`config.mk`:
```
export PLATFORM = asap7
export DESIGN_NAME = mips_fetch_unit_flat
export DESIGN_NICKNAME = d
export VERILOG_FILES = /design/src/rtl/mips_fetch_pkg.sv /design/src/rtl/mips_fetch_if.sv /design/src/rtl/mips_next_pc.sv /design/src/rtl/mips_fetch_unit.sv /design/src/flat_wrapper.sv
export SDC_FILE = /design/constraint.sdc
export NUM_CORES = 1
export LEC_CHECK = 0
export BUFFER_PORTS_ARGS = -buffer_cell BUFx4_ASAP7_75t_R
export CAP_MARGIN = 20
export CORE_UTILIZATION = 45
export CORNER = TC
export CTS_BUF_LIST = BUFx4_ASAP7_75t_R BUFx8_ASAP7_75t_R BUFx16f_ASAP7_75t_R
export DETAILED_ROUTE_END_ITERATION = 8
export GPL_TIMING_DRIVEN = 1
export PLACE_DENSITY_LB_ADDON = 0.12
export RECOVER_POWER = 100
export REMOVE_ABC_BUFFERS = 1
export SLEW_MARGIN = 40
export SYNTH_ARGS = -nofsm -noshare
export SYNTH_HDL_FRONTEND = slang
export SYNTH_SLANG_ARGS = --single-unit
export TNS_END_PERCENT = 50
```
`constraint.sdc`:
```
# times in ps, capacitances in fF
create_clock -name clk -period 2120 [get_ports clk]
set_clock_uncertainty 5 [all_clocks]
set_input_delay 530 -clock clk [delete_from_list [all_inputs] [get_ports clk]]
set_output_delay 530 -clock clk [all_outputs]
set_load 0.5 [all_outputs]
```
`src/rtl/mips_fetch_pkg.sv`:
```
// Shared types and constants for the MIPS instruction-fetch stage.
package mips_fetch_pkg;

    typedef enum logic [1:0] {
        BOOT  = 2'd0,
        RUN   = 2'd1,
        FAULT = 2'd2
    } fetch_state_t;

    localparam logic [31:0] NOP_INSTR        = 32'h0000_0000;
    localparam logic [31:0] DEFAULT_RESET_PC = 32'h0000_0000;

endpackage

```
`src/rtl/mips_fetch_if.sv`:
```
// Control and instruction-memory bundle between the datapath and the fetch stage.
// master: datapath / instruction memory side; slave: the fetch unit.
interface mips_fetch_if;
    logic        stall;
    logic        branch_taken;
    logic [15:0] branch_imm;
    logic        jump;
    logic [25:0] jump_index;
    logic        jump_reg;
    logic [31:0] jr_target;
    logic [31:0] imem_addr;
    logic [31:0] imem_instr;
    logic [31:0] instr;
    logic [31:0] pc;
    logic [31:0] pc_plus4;
    logic        fetch_valid;
    logic        fault;

    modport master (
        output stall, branch_taken, branch_imm, jump, jump_index,
               jump_reg, jr_target, imem_instr,
        input  imem_addr, instr, pc, pc_plus4, fetch_valid, fault
    );

    modport slave (
        input  stall, branch_taken, branch_imm, jump, jump_index,
               jump_reg, jr_target, imem_instr,
        output imem_addr, instr, pc, pc_plus4, fetch_valid, fault
    );
endinterface

```
`src/rtl/mips_next_pc.sv`:
```
// Next-PC selection: priority mux over stall / jr / j / branch / sequential,
// target arithmetic and alignment / range check of the chosen target.
module mips_next_pc
    import mips_fetch_pkg::*;
#(
    parameter logic [31:0] RESET_PC   = DEFAULT_RESET_PC,
    parameter int unsigned IMEM_BYTES = 4096
) (
    input  logic [31:0] pc_i,
    input  logic [31:0] pc_plus4_i,
    input  logic        stall_i,
    input  logic        jump_reg_i,
    input  logic [31:0] jr_target_i,
    input  logic        jump_i,
    input  logic [25:0] jump_index_i,
    input  logic        branch_taken_i,
    input  logic [15:0] branch_imm_i,
    output logic [31:0] next_pc_o,
    output logic        next_fault_o
);

    localparam logic [31:0] IMEM_SIZE = 32'(IMEM_BYTES);

    logic [31:0] branch_off;
    logic [31:0] target;
    logic [31:0] rel_off;

    assign branch_off = {{14{branch_imm_i[15]}}, branch_imm_i, 2'b00};
    assign rel_off    = target - RESET_PC;

    // Pick the redirect target by priority; a stall holds the PC and masks the check.
    always_comb begin
        target       = pc_plus4_i;
        next_pc_o    = pc_i;
        next_fault_o = 1'b0;
        if (jump_reg_i) begin
            target = jr_target_i;
        end else if (jump_i) begin
            target = {pc_plus4_i[31:28], jump_index_i, 2'b00};
        end else if (branch_taken_i) begin
            target = pc_plus4_i + branch_off;
        end
        if (!stall_i) begin
            next_pc_o    = target;
            next_fault_o = (target[1:0] != 2'b00) || (rel_off >= IMEM_SIZE);
        end
    end

endmodule

```
`src/rtl/mips_fetch_unit.sv`:
```
// MIPS instruction-fetch stage: PC register, BOOT/RUN/FAULT sequencing,
// instruction gating. Optional perf counters under `MIPS_FETCH_PERF_EN.
module mips_fetch_unit
    import mips_fetch_pkg::*;
#(
    parameter logic [31:0] RESET_PC   = DEFAULT_RESET_PC,
    parameter int unsigned IMEM_BYTES = 4096
) (
    input  logic         clk,
    input  logic         reset,
    mips_fetch_if.slave  bus
`ifdef MIPS_FETCH_PERF_EN
    ,
    output logic [31:0]  perf_cycles,
    output logic [31:0]  perf_fetches
`endif
);

    fetch_state_t state_q, state_d;
    logic [31:0]  pc_q, pc_d;
    logic [31:0]  pc_plus4;
    logic [31:0]  next_pc;
    logic         next_fault;
    logic         fetch_valid;
    logic [31:0]  instr;

    assign pc_plus4 = pc_q + 32'd4;

    mips_next_pc #(
        .RESET_PC   (RESET_PC),
        .IMEM_BYTES (IMEM_BYTES)
    ) u_next_pc (
        .pc_i           (pc_q),
        .pc_plus4_i     (pc_plus4),
        .stall_i        (bus.stall),
        .jump_reg_i     (bus.jump_reg),
        .jr_target_i    (bus.jr_target),
        .jump_i         (bus.jump),
        .jump_index_i   (bus.jump_index),
        .branch_taken_i (bus.branch_taken),
        .branch_imm_i   (bus.branch_imm),
        .next_pc_o      (next_pc),
        .next_fault_o   (next_fault)
    );

    // State and PC registers; reset dominates every other input.
    always_ff @(posedge clk) begin
        if (reset) begin
            state_q <= BOOT;
            pc_q    <= RESET_PC;
        end else begin
            state_q <= state_d;
            pc_q    <= pc_d;
        end
    end

    // Next state / PC and state-gated outputs; a faulting target is never loaded.
    always_comb begin
        state_d     = state_q;
        pc_d        = pc_q;
        fetch_valid = 1'b0;
        instr       = NOP_INSTR;
        case (state_q)
            BOOT: state_d = RUN;
            RUN: begin
                fetch_valid = 1'b1;
                instr       = bus.imem_instr;
                if (next_fault) begin
                    state_d = FAULT;
                end else begin
                    pc_d = next_pc;
                end
            end
            FAULT: state_d = FAULT;
            default: state_d = BOOT;
        endcase
    end

    assign bus.imem_addr   = pc_q;
    assign bus.pc          = pc_q;
    assign bus.pc_plus4    = pc_plus4;
    assign bus.fetch_valid = fetch_valid;
    assign bus.instr       = instr;
    assign bus.fault       = (state_q == FAULT);

`ifdef MIPS_FETCH_PERF_EN
    logic [31:0] perf_cycles_q;
    logic [31:0] perf_fetches_q;

    // Saturating activity counters: cycles out of BOOT, and non-stalled valid fetches.
    always_ff @(posedge clk) begin
        if (reset) begin
            perf_cycles_q  <= 32'd0;
            perf_fetches_q <= 32'd0;
        end else begin
            if ((state_q != BOOT) && (perf_cycles_q != 32'hFFFF_FFFF)) begin
                perf_cycles_q <= perf_cycles_q + 32'd1;
            end
            if (fetch_valid && !bus.stall && (perf_fetches_q != 32'hFFFF_FFFF)) begin
                perf_fetches_q <= perf_fetches_q + 32'd1;
            end
        end
    end

    assign perf_cycles  = perf_cycles_q;
    assign perf_fetches = perf_fetches_q;
`endif

endmodule

```
`src/flat_wrapper.sv`:
```
// flat-port wrapper written by rule: the top's interface ports become plain ports
module mips_fetch_unit_flat import mips_fetch_pkg::*;
#(
    parameter logic [31:0] RESET_PC   = DEFAULT_RESET_PC,
    parameter int unsigned IMEM_BYTES = 4096
)
  (clk, reset, bus_stall, bus_branch_taken, bus_branch_imm, bus_jump, bus_jump_index, bus_jump_reg, bus_jr_target, bus_imem_instr, bus_imem_addr, bus_instr, bus_pc, bus_pc_plus4, bus_fetch_valid, bus_fault);
  mips_fetch_if bus_i ();
  input  logic clk;
  input  logic reset;
  input wire logic [$bits(bus_i.stall)-1:0] bus_stall;
  input wire logic [$bits(bus_i.branch_taken)-1:0] bus_branch_taken;
  input wire logic [$bits(bus_i.branch_imm)-1:0] bus_branch_imm;
  input wire logic [$bits(bus_i.jump)-1:0] bus_jump;
  input wire logic [$bits(bus_i.jump_index)-1:0] bus_jump_index;
  input wire logic [$bits(bus_i.jump_reg)-1:0] bus_jump_reg;
  input wire logic [$bits(bus_i.jr_target)-1:0] bus_jr_target;
  input wire logic [$bits(bus_i.imem_instr)-1:0] bus_imem_instr;
  output wire logic [$bits(bus_i.imem_addr)-1:0] bus_imem_addr;
  output wire logic [$bits(bus_i.instr)-1:0] bus_instr;
  output wire logic [$bits(bus_i.pc)-1:0] bus_pc;
  output wire logic [$bits(bus_i.pc_plus4)-1:0] bus_pc_plus4;
  output wire logic [$bits(bus_i.fetch_valid)-1:0] bus_fetch_valid;
  output wire logic [$bits(bus_i.fault)-1:0] bus_fault;
  assign bus_i.stall = bus_stall;
  assign bus_i.branch_taken = bus_branch_taken;
  assign bus_i.branch_imm = bus_branch_imm;
  assign bus_i.jump = bus_jump;
  assign bus_i.jump_index = bus_jump_index;
  assign bus_i.jump_reg = bus_jump_reg;
  assign bus_i.jr_target = bus_jr_target;
  assign bus_i.imem_instr = bus_imem_instr;
  assign bus_imem_addr = bus_i.imem_addr;
  assign bus_instr = bus_i.instr;
  assign bus_pc = bus_i.pc;
  assign bus_pc_plus4 = bus_i.pc_plus4;
  assign bus_fetch_valid = bus_i.fetch_valid;
  assign bus_fault = bus_i.fault;
  mips_fetch_unit #(.RESET_PC(RESET_PC), .IMEM_BYTES(IMEM_BYTES)) u_core (.clk(clk), .reset(reset), .bus(bus_i));
endmodule
```
==> flow_metrics.py, run 1 <==
metrics = {
    "die": {
        "dieArea_um2": 289,
        "initial_core_util_pct": 45.6,
        "ios": 242,
        "row_count": 55,
        "coreArea_um2": 222,
        "die_w_um": 17.0,
        "die_y_um": 17.0,
    },
    "clock_tree": {
        "cts_tree": "built",
        "htreeDepth": 2,
        "cts_inserted_buffers": 5,
        "post_cts.repair.setup_buffers": 0,
        "cts-hold-fix-buffers": 0,
        "cts_resized": 0,
        "cts_buffer_depth": 2,
        "clk_pin_slew_ps": 24,
        "clk_latency_ps": 58,
        "clockRootBuffer": "BUFx4",
        "cts.sinks": 34,
    },
    "logic_synthesis": {
        "yosys_warnings": 1,
        "yosysUniqueCellTypes": 46,
        "async_flop_share_pct": 0,
        "synth_seq_cells": 34,
        "synth_compound_area_share_pct": 31.6,
        "postSynthCellCount": 913,
        "synth-xor-area-share_pct": 9.02,
        "synth-adder-area-share_pct": 0.978,
        "synth_comb_area_leader": "simple AND/OR/NAND/NOR gates",
        "avgSynthCellArea_um2": 0.111,
        "synthSimpleGateAreaFrac_pct": 37.0,
        "ys.flop_type": "DFFHQNx1",
        "ys_seq_area_share_pct": 9.78,
        "syn_area_um2": 101,
    },
    "worst_setup_path": {
        "crit_type": "in -> reg",
        "crit_path_start_kind": "input pin",
        "required_ps": 2164,
        "worstReg2RegStart": "u_core.bus.imem_addr[2]",
        "rrSetupSlack_ps": 1127,
        "crit_arrival_ps": 1283,
        "rr_worst_depth": 15,
        "cp_max_fo": 37,
        "r2r-end": "u_core.bus.imem_addr[28]",
        "critPathCaptureType": "flop",
    },
    "drt": {
        "drt_iter0_drc": 211,
        "drcViolationCount": 0,
        "vias": 9245,
        "drt-wirelength-per-cell_um": 2.46,
        "ant_nets": 0,
        "viasPerCell": 7.84,
        "drt_wl_total_mm": 2.90,
        "dr.pass1.iters": 4,
    },
    "timing": {
        "rsz0062_at_grt": "false",
        "slew_headroom_pct": 26.3,
        "worst_slack_ps": 881,
        "post-route-min-period_ps": 1239,
        "timing.final.crit_share_pct": 58.4,
        "finalHoldViolCount": 0,
        "setup-tns-final_ps": 0,
        "setup_violations": 0,
        "slew_violations": 0,
        "tightestPinTransition_ps": 236,
        "holdWs_ps": 53.6,
        "max_freq_mhz": 807,
    },
    "finish": {
        "fin_nets": 1181,
        "mostFrequentLayoutCells": "246 x BUFx4, 86 x INVx1, 74 x AND3x1",
        "fin_area_um2": 123,
        "final_common_cell": "BUFx4",
        "final_util_pct": 55.2,
        "area.growth.synth_to_final_pct": 20.9,
        "drive_gt1_share_pct": 45.6,
        "stdcell_count": 1179,
        "diodes": 0,
    },
    "power": {
        "combPwrFrac_pct": 45.0,
        "p_total_mw": 0.0605,
        "pwr-share-clk_pct": 22.8,
        "p_leak_nw": 125,
        "vdd_drop_max_v": 0.000241,
        "switchingPower_mw": 0.0194,
        "p_int_mw": 0.0409,
        "powerDensity_nw_per_um2": 494,
        "switching_share_pct": 32.2,
        "seqPwrFrac_pct": 32.2,
    },
    "grt": {
        "grt_util_all_layers_pct": 11.6,
        "grt_pass1_wl_mm": 4.36,
        "grt_pass1_vias": 8356,
        "gr-total-overflow": 0,
        "grt_max_degree": 38,
    },
    "placement": {
        "pre_cts_ws_ps": 915,
        "dp.cells": 1167,
        "place_area_um2": 122,
        "port_buffers": 241,
        "hpwl_mm": 2.35,
        "gp_congestion": 0.613,
    },
    "min_path": {
        "hold_depth": 1,
        "hp-start": "u_core.bus.imem_addr[0]",
        "min_path_type": "reg -> reg",
        "whs_endpoint": "u_core.bus.imem_addr[0]",
    },
    "job": {
        "maxCapViolCount": 0,
    },
    "status": {
        "outcome": "finished clean",
    },
}
==> metal layers <==
layer,wire length (um),GRT usage [%]
M2,1130,28.1
M3,1310,22.1
M4,381,4.34
M5,82,2.19
M6,0,0
M7,0,0
==> cell type report <==
type                    count  area (um^2)
clock inverters             1       0.0583
well taps                 110         3.21
fillers                  1283         99.6
clock buffers               7        0.787
multi-input cells         691         79.5
inverters                  89         3.97
repair buffers            247         25.1
flip-flops and latches     34         9.91
==> synthesized netlist by cell type (19+ instances only) <==
cell	number	area share (%)
OAI21x1	23	2.6
AOI211x1	19	3.3
AOI21x1	25	2.9
DFFHQNx1	34	9.8
XNOR2x2	53	8.4
BUFx2	87	6.3
AO21x1	59	5.1
OA211x2	27	3.1
NOR2x2	20	2.9
AND3x1	74	6.4
OA21x2	26	2.6
NAND2x1	38	3.3
AND2x2	39	3.4
OR4x1	36	3.6
OR3x1	56	4.8
INVx1	82	3.5
AND4x1	20	2.0
NOR2x1	33	2.8
==> flip-flops by register name (all words and copies together), names as in the netlist <==
signal and count:
u_core.bus.imem_addr 32, u_core.state_q 2
==> worst max-delay path, cell delays in order <==
cell and delay [ps]:
BUFx2 62, INVx1 20, BUFx2 71, OR4x1 55, AO32x1 40, AO21x1 32, OR3x1 30, OA211x2 40
AOI21x1 18, OR3x1 19, AND5x1 41, AND5x1 90, AO31x2 59, BUFx2 92, NOR2x2 25
==> power by group through the flow <==
| stage | sequential (mW) | clock [mW] | combinational (mW) |
|---|---|---|---|
| 3_3_place_gp | 0.0203 | 0 | 0.0270 |
| 3_5_place_dp | 0.0203 | 0 | 0.0270 |
| 6_report | 0.0195 | 0.0138 | 0.0272 |
| 5_1_grt | 0.0195 | 0.0146 | 0.0283 |
| 2_1_floorplan | 0.0202 | 0 | 0.0155 |
| 4_1_cts | 0.0195 | 0.0140 | 0.0270 |
==> cells by family (layout without fill, tap and decap cells) <==
group,after synthesis,after routing
buffers and inverters,188,344
AO/OA/AOI/OAI,249,249
AND/OR/NAND/NOR,378,378
flip-flops,34,34
XOR/XNOR,57,57
adder cells (fa/ha/maj),7,7
==> worst max-delay path by stage <==
stage / cells after the start / to / startpoint / slack (ps)
floorplan: 12 / u_core.bus.imem_addr[12] / bus_branch_imm[15] / 987
global placement: 15 / u_core.bus.imem_addr[31] / bus_branch_imm[15] / 922
detailed placement: 16 / u_core.bus.imem_addr[28] / bus_branch_imm[0] / 915
CTS: 7 / bus_pc_plus4[31] / u_core.bus.imem_addr[2] / 965
global route: 15 / u_core.bus.imem_addr[28] / bus_branch_imm[15] / 867
finish: 15 / u_core.bus.imem_addr[28] / bus_branch_imm[15] / 881
Power figures use the tool's default switching activity.
==> run 2: changes to the inputs <==
Settings changed: ABC_AREA from default to 1.
Clock period 2120 ps to 1095 ps, I/O delays scaled along.
==> flow_metrics.py, run 2 <==
metrics = {
    "die": {
        "initial_core_util_pct": 45.8,
        "ios": 242,
        "die_y_um": 17.0,
        "dieArea_um2": 290,
        "die_w_um": 17.0,
        "row_count": 55,
        "coreArea_um2": 222,
    },
    "drt": {
        "wl_m2_mm": 1.06,
        "vias": 8673,
        "ant_nets": 0,
        "drt_iter0_drc": 132,
        "drcViolationCount": 0,
        "dr_wl_m3_mm": 1.24,
        "drt_wl_total_mm": 2.69,
        "dr.pass1.iters": 4,
        "viasPerCell": 6.71,
        "drt-wirelength-per-cell_um": 2.08,
        "wl_m4_um": 249,
    },
    "timing": {
        "finalHoldViolCount": 0,
        "tightestPinTransition_ps": 231,
        "setup-tns-final_ps": 0,
        "max_freq_mhz": 1070,
        "holdWs_ps": 65.4,
        "slew_violations": 0,
        "setup_violations": 0,
        "slew_headroom_pct": 27.9,
        "worst_slack_ps": 161,
        "timing.final.crit_share_pct": 85.3,
        "rsz0062_at_grt": "false",
        "post-route-min-period_ps": 934,
    },
    "power": {
        "vdd_drop_max_v": 0.000496,
        "p_leak_nw": 122,
        "powerDensity_nw_per_um2": 957,
        "p_total_mw": 0.119,
    },
    "placement": {
        "place_area_um2": 123,
        "hpwl_mm": 2.28,
        "gp_congestion": 0.586,
        "port_buffers": 241,
        "pre_cts_ws_ps": 209,
    },
    "clock_tree": {
        "cts_tree": "built",
        "cts_buffer_depth": 2,
        "cts_inserted_buffers": 5,
        "clk_latency_ps": 59,
        "clockRootBuffer": "BUFx4",
        "post_cts.repair.setup_buffers": 0,
        "cts.sinks": 34,
        "cts_resized": 0,
        "cts-hold-fix-buffers": 0,
        "htreeDepth": 2,
        "clk_pin_slew_ps": 22,
    },
    "min_path": {
        "hp-start": "u_core.bus.imem_addr[1]",
        "hold_depth": 2,
        "min_path_type": "reg -> reg",
        "whs_endpoint": "u_core.bus.imem_addr[1]",
    },
    "grt": {
        "grt_max_degree": 39,
        "gr-total-overflow": 0,
        "grt_util_all_layers_pct": 11.1,
        "grt_pass1_vias": 8097,
        "grt_pass1_wl_mm": 4.10,
    },
    "logic_synthesis": {
        "synth_seq_cells": 34,
        "synth.area.top_cells": "OAI21x1 12%, NOR2x1 10%, NAND2x1 10%",
        "yosysTopAreaCell": "OAI21x1",
        "yosysUniqueCellTypes": 44,
        "async_flop_share_pct": 0,
        "yosys_warnings": 1,
        "avgSynthCellArea_um2": 0.102,
        "yosysMostFrequentCell": "INVx1",
        "synth.top_cell.area_share_pct": 12.5,
        "ys_seq_area_share_pct": 9.75,
        "ys.flop_type": "DFFHQNx1",
        "ys_top_cells_by_count": "175 x INVx1, 122 x NOR2x1, 120 x NAND2x1",
        "syn_area_um2": 102,
        "postSynthCellCount": 1001,
    },
    "worst_setup_path": {
        "crit_arrival_ps": 976,
        "cp_max_fo": 32,
        "critPathCaptureType": "flop",
        "crit_type": "reg -> reg",
        "r2r-end": "u_core.bus.imem_addr[15]",
        "crit_path_start_kind": "flop",
        "worstReg2RegStart": "u_core.bus.imem_addr[2]",
        "required_ps": 1137,
        "rr_worst_depth": 23,
        "rrSetupSlack_ps": 161,
    },
    "finish": {
        "fin_nets": 1294,
        "diodes": 0,
        "fin_area_um2": 124,
        "drive_gt1_share_pct": 31.2,
        "mostFrequentLayoutCells": "247 x BUFx4, 175 x INVx1, 125 x NOR2x1",
        "final_common_cell": "BUFx4",
        "area.growth.synth_to_final_pct": 21.9,
        "largest_reg_flops": 32,
    },
    "job": {
        "maxCapViolCount": 0,
    },
    "status": {
        "outcome": "finished clean",
    },
}
[run 2: cell count changes in the layout (fill, tap and decap cells not counted), sizes merged, moves of 52 or more]
cell,before,now
INV,90,179
XNOR2,53,1
OAI21,23,109
NAND2,40,126
NOR2,53,131
AOI21,25,85
[run 2: metrics by stage]
step	cells	util [%]
detailed placement	1282	55.6
finish	1292	55.8
global placement	1282	55.6
floorplan	928	-
CTS	1290	56.0
global route	1292	55.8
[run 2: report_power, final]
| part | total [mW] | internal (mW) | switching (mW) |
|---|---|---|---|
| sequential | 0.0379 | 0.0368 | 0.00110 |
| combinational | 0.0536 | 0.0271 | 0.0265 |
| clock | 0.0271 | 0.0131 | 0.0140 |
| total | 0.119 | 0.0770 | 0.0415 |
[run 2: cells by family after synthesis]
group                    share of synthesized area (%)
adder cells (fa/ha/maj)                          0.731
buffers and inverters                             13.9
AND/OR/NAND/NOR                                   38.3
AO/OA/AOI/OAI                                     32.1
flip-flops                                        9.75
XOR/XNOR                                          5.20
[run 2: area by class of cell]
class / count / area, um^2
multi-input combinational: 716 / 77.2
tap: 110 / 3.21
clock inverter: 1 / 0.0583
fill: 1338 / 98.1
inverter: 178 / 7.83
sequential: 34 / 9.91
clock buffer: 7 / 0.787
timing repair buffer: 246 / 25.0
[run 2: worst max path at each step]
stage | startpoint | to | slack, ps | cells after the start
2_1_floorplan | bus_branch_imm[15] | u_core.bus.imem_addr[14] | 304 | 18
3_3_place_gp | bus_branch_imm[15] | u_core.bus.imem_addr[14] | 218 | 19
3_5_place_dp | bus_branch_imm[15] | u_core.bus.imem_addr[15] | 209 | 19
4_1_cts | u_core.bus.imem_addr[2] | u_core.bus.imem_addr[15] | 240 | 21
5_1_grt | u_core.bus.imem_addr[2] | u_core.bus.imem_addr[15] | 132 | 23
6_report | u_core.bus.imem_addr[2] | u_core.bus.imem_addr[15] | 161 | 23
[run 2: per-layer routing]
layer	vias up	part of all wire [%]	global-route usage (%)
M1	3543	-	-
M2	4519	39	25.9
M3	473	46	22.0
M4	138	9.3	3.12
M5	0	5.2	3.15
M6	0	0	0
M7	-	0	0
[run 2: worst max-delay path, stage by stage (launching register included)]
cell,delay [ps]
DFFHQNx1,93
NOR2x1,67
NAND2x1,71
NOR3x1,52
BUFx2,45
BUFx2,37
NAND2x1,52
NOR2x1,40
NOR2x1,25
OAI21x1,14
NAND2x1,41
NOR2x1,31
NAND2x1,33
INVx1,15
NAND2x1,17
AOI21x1,17
NOR3x1,16
OAI21x1,14
AOI21x1,18
NOR2x1,13
NAND2x1,25
NOR3x2,25
NAND3x2,75
AND3x2,55
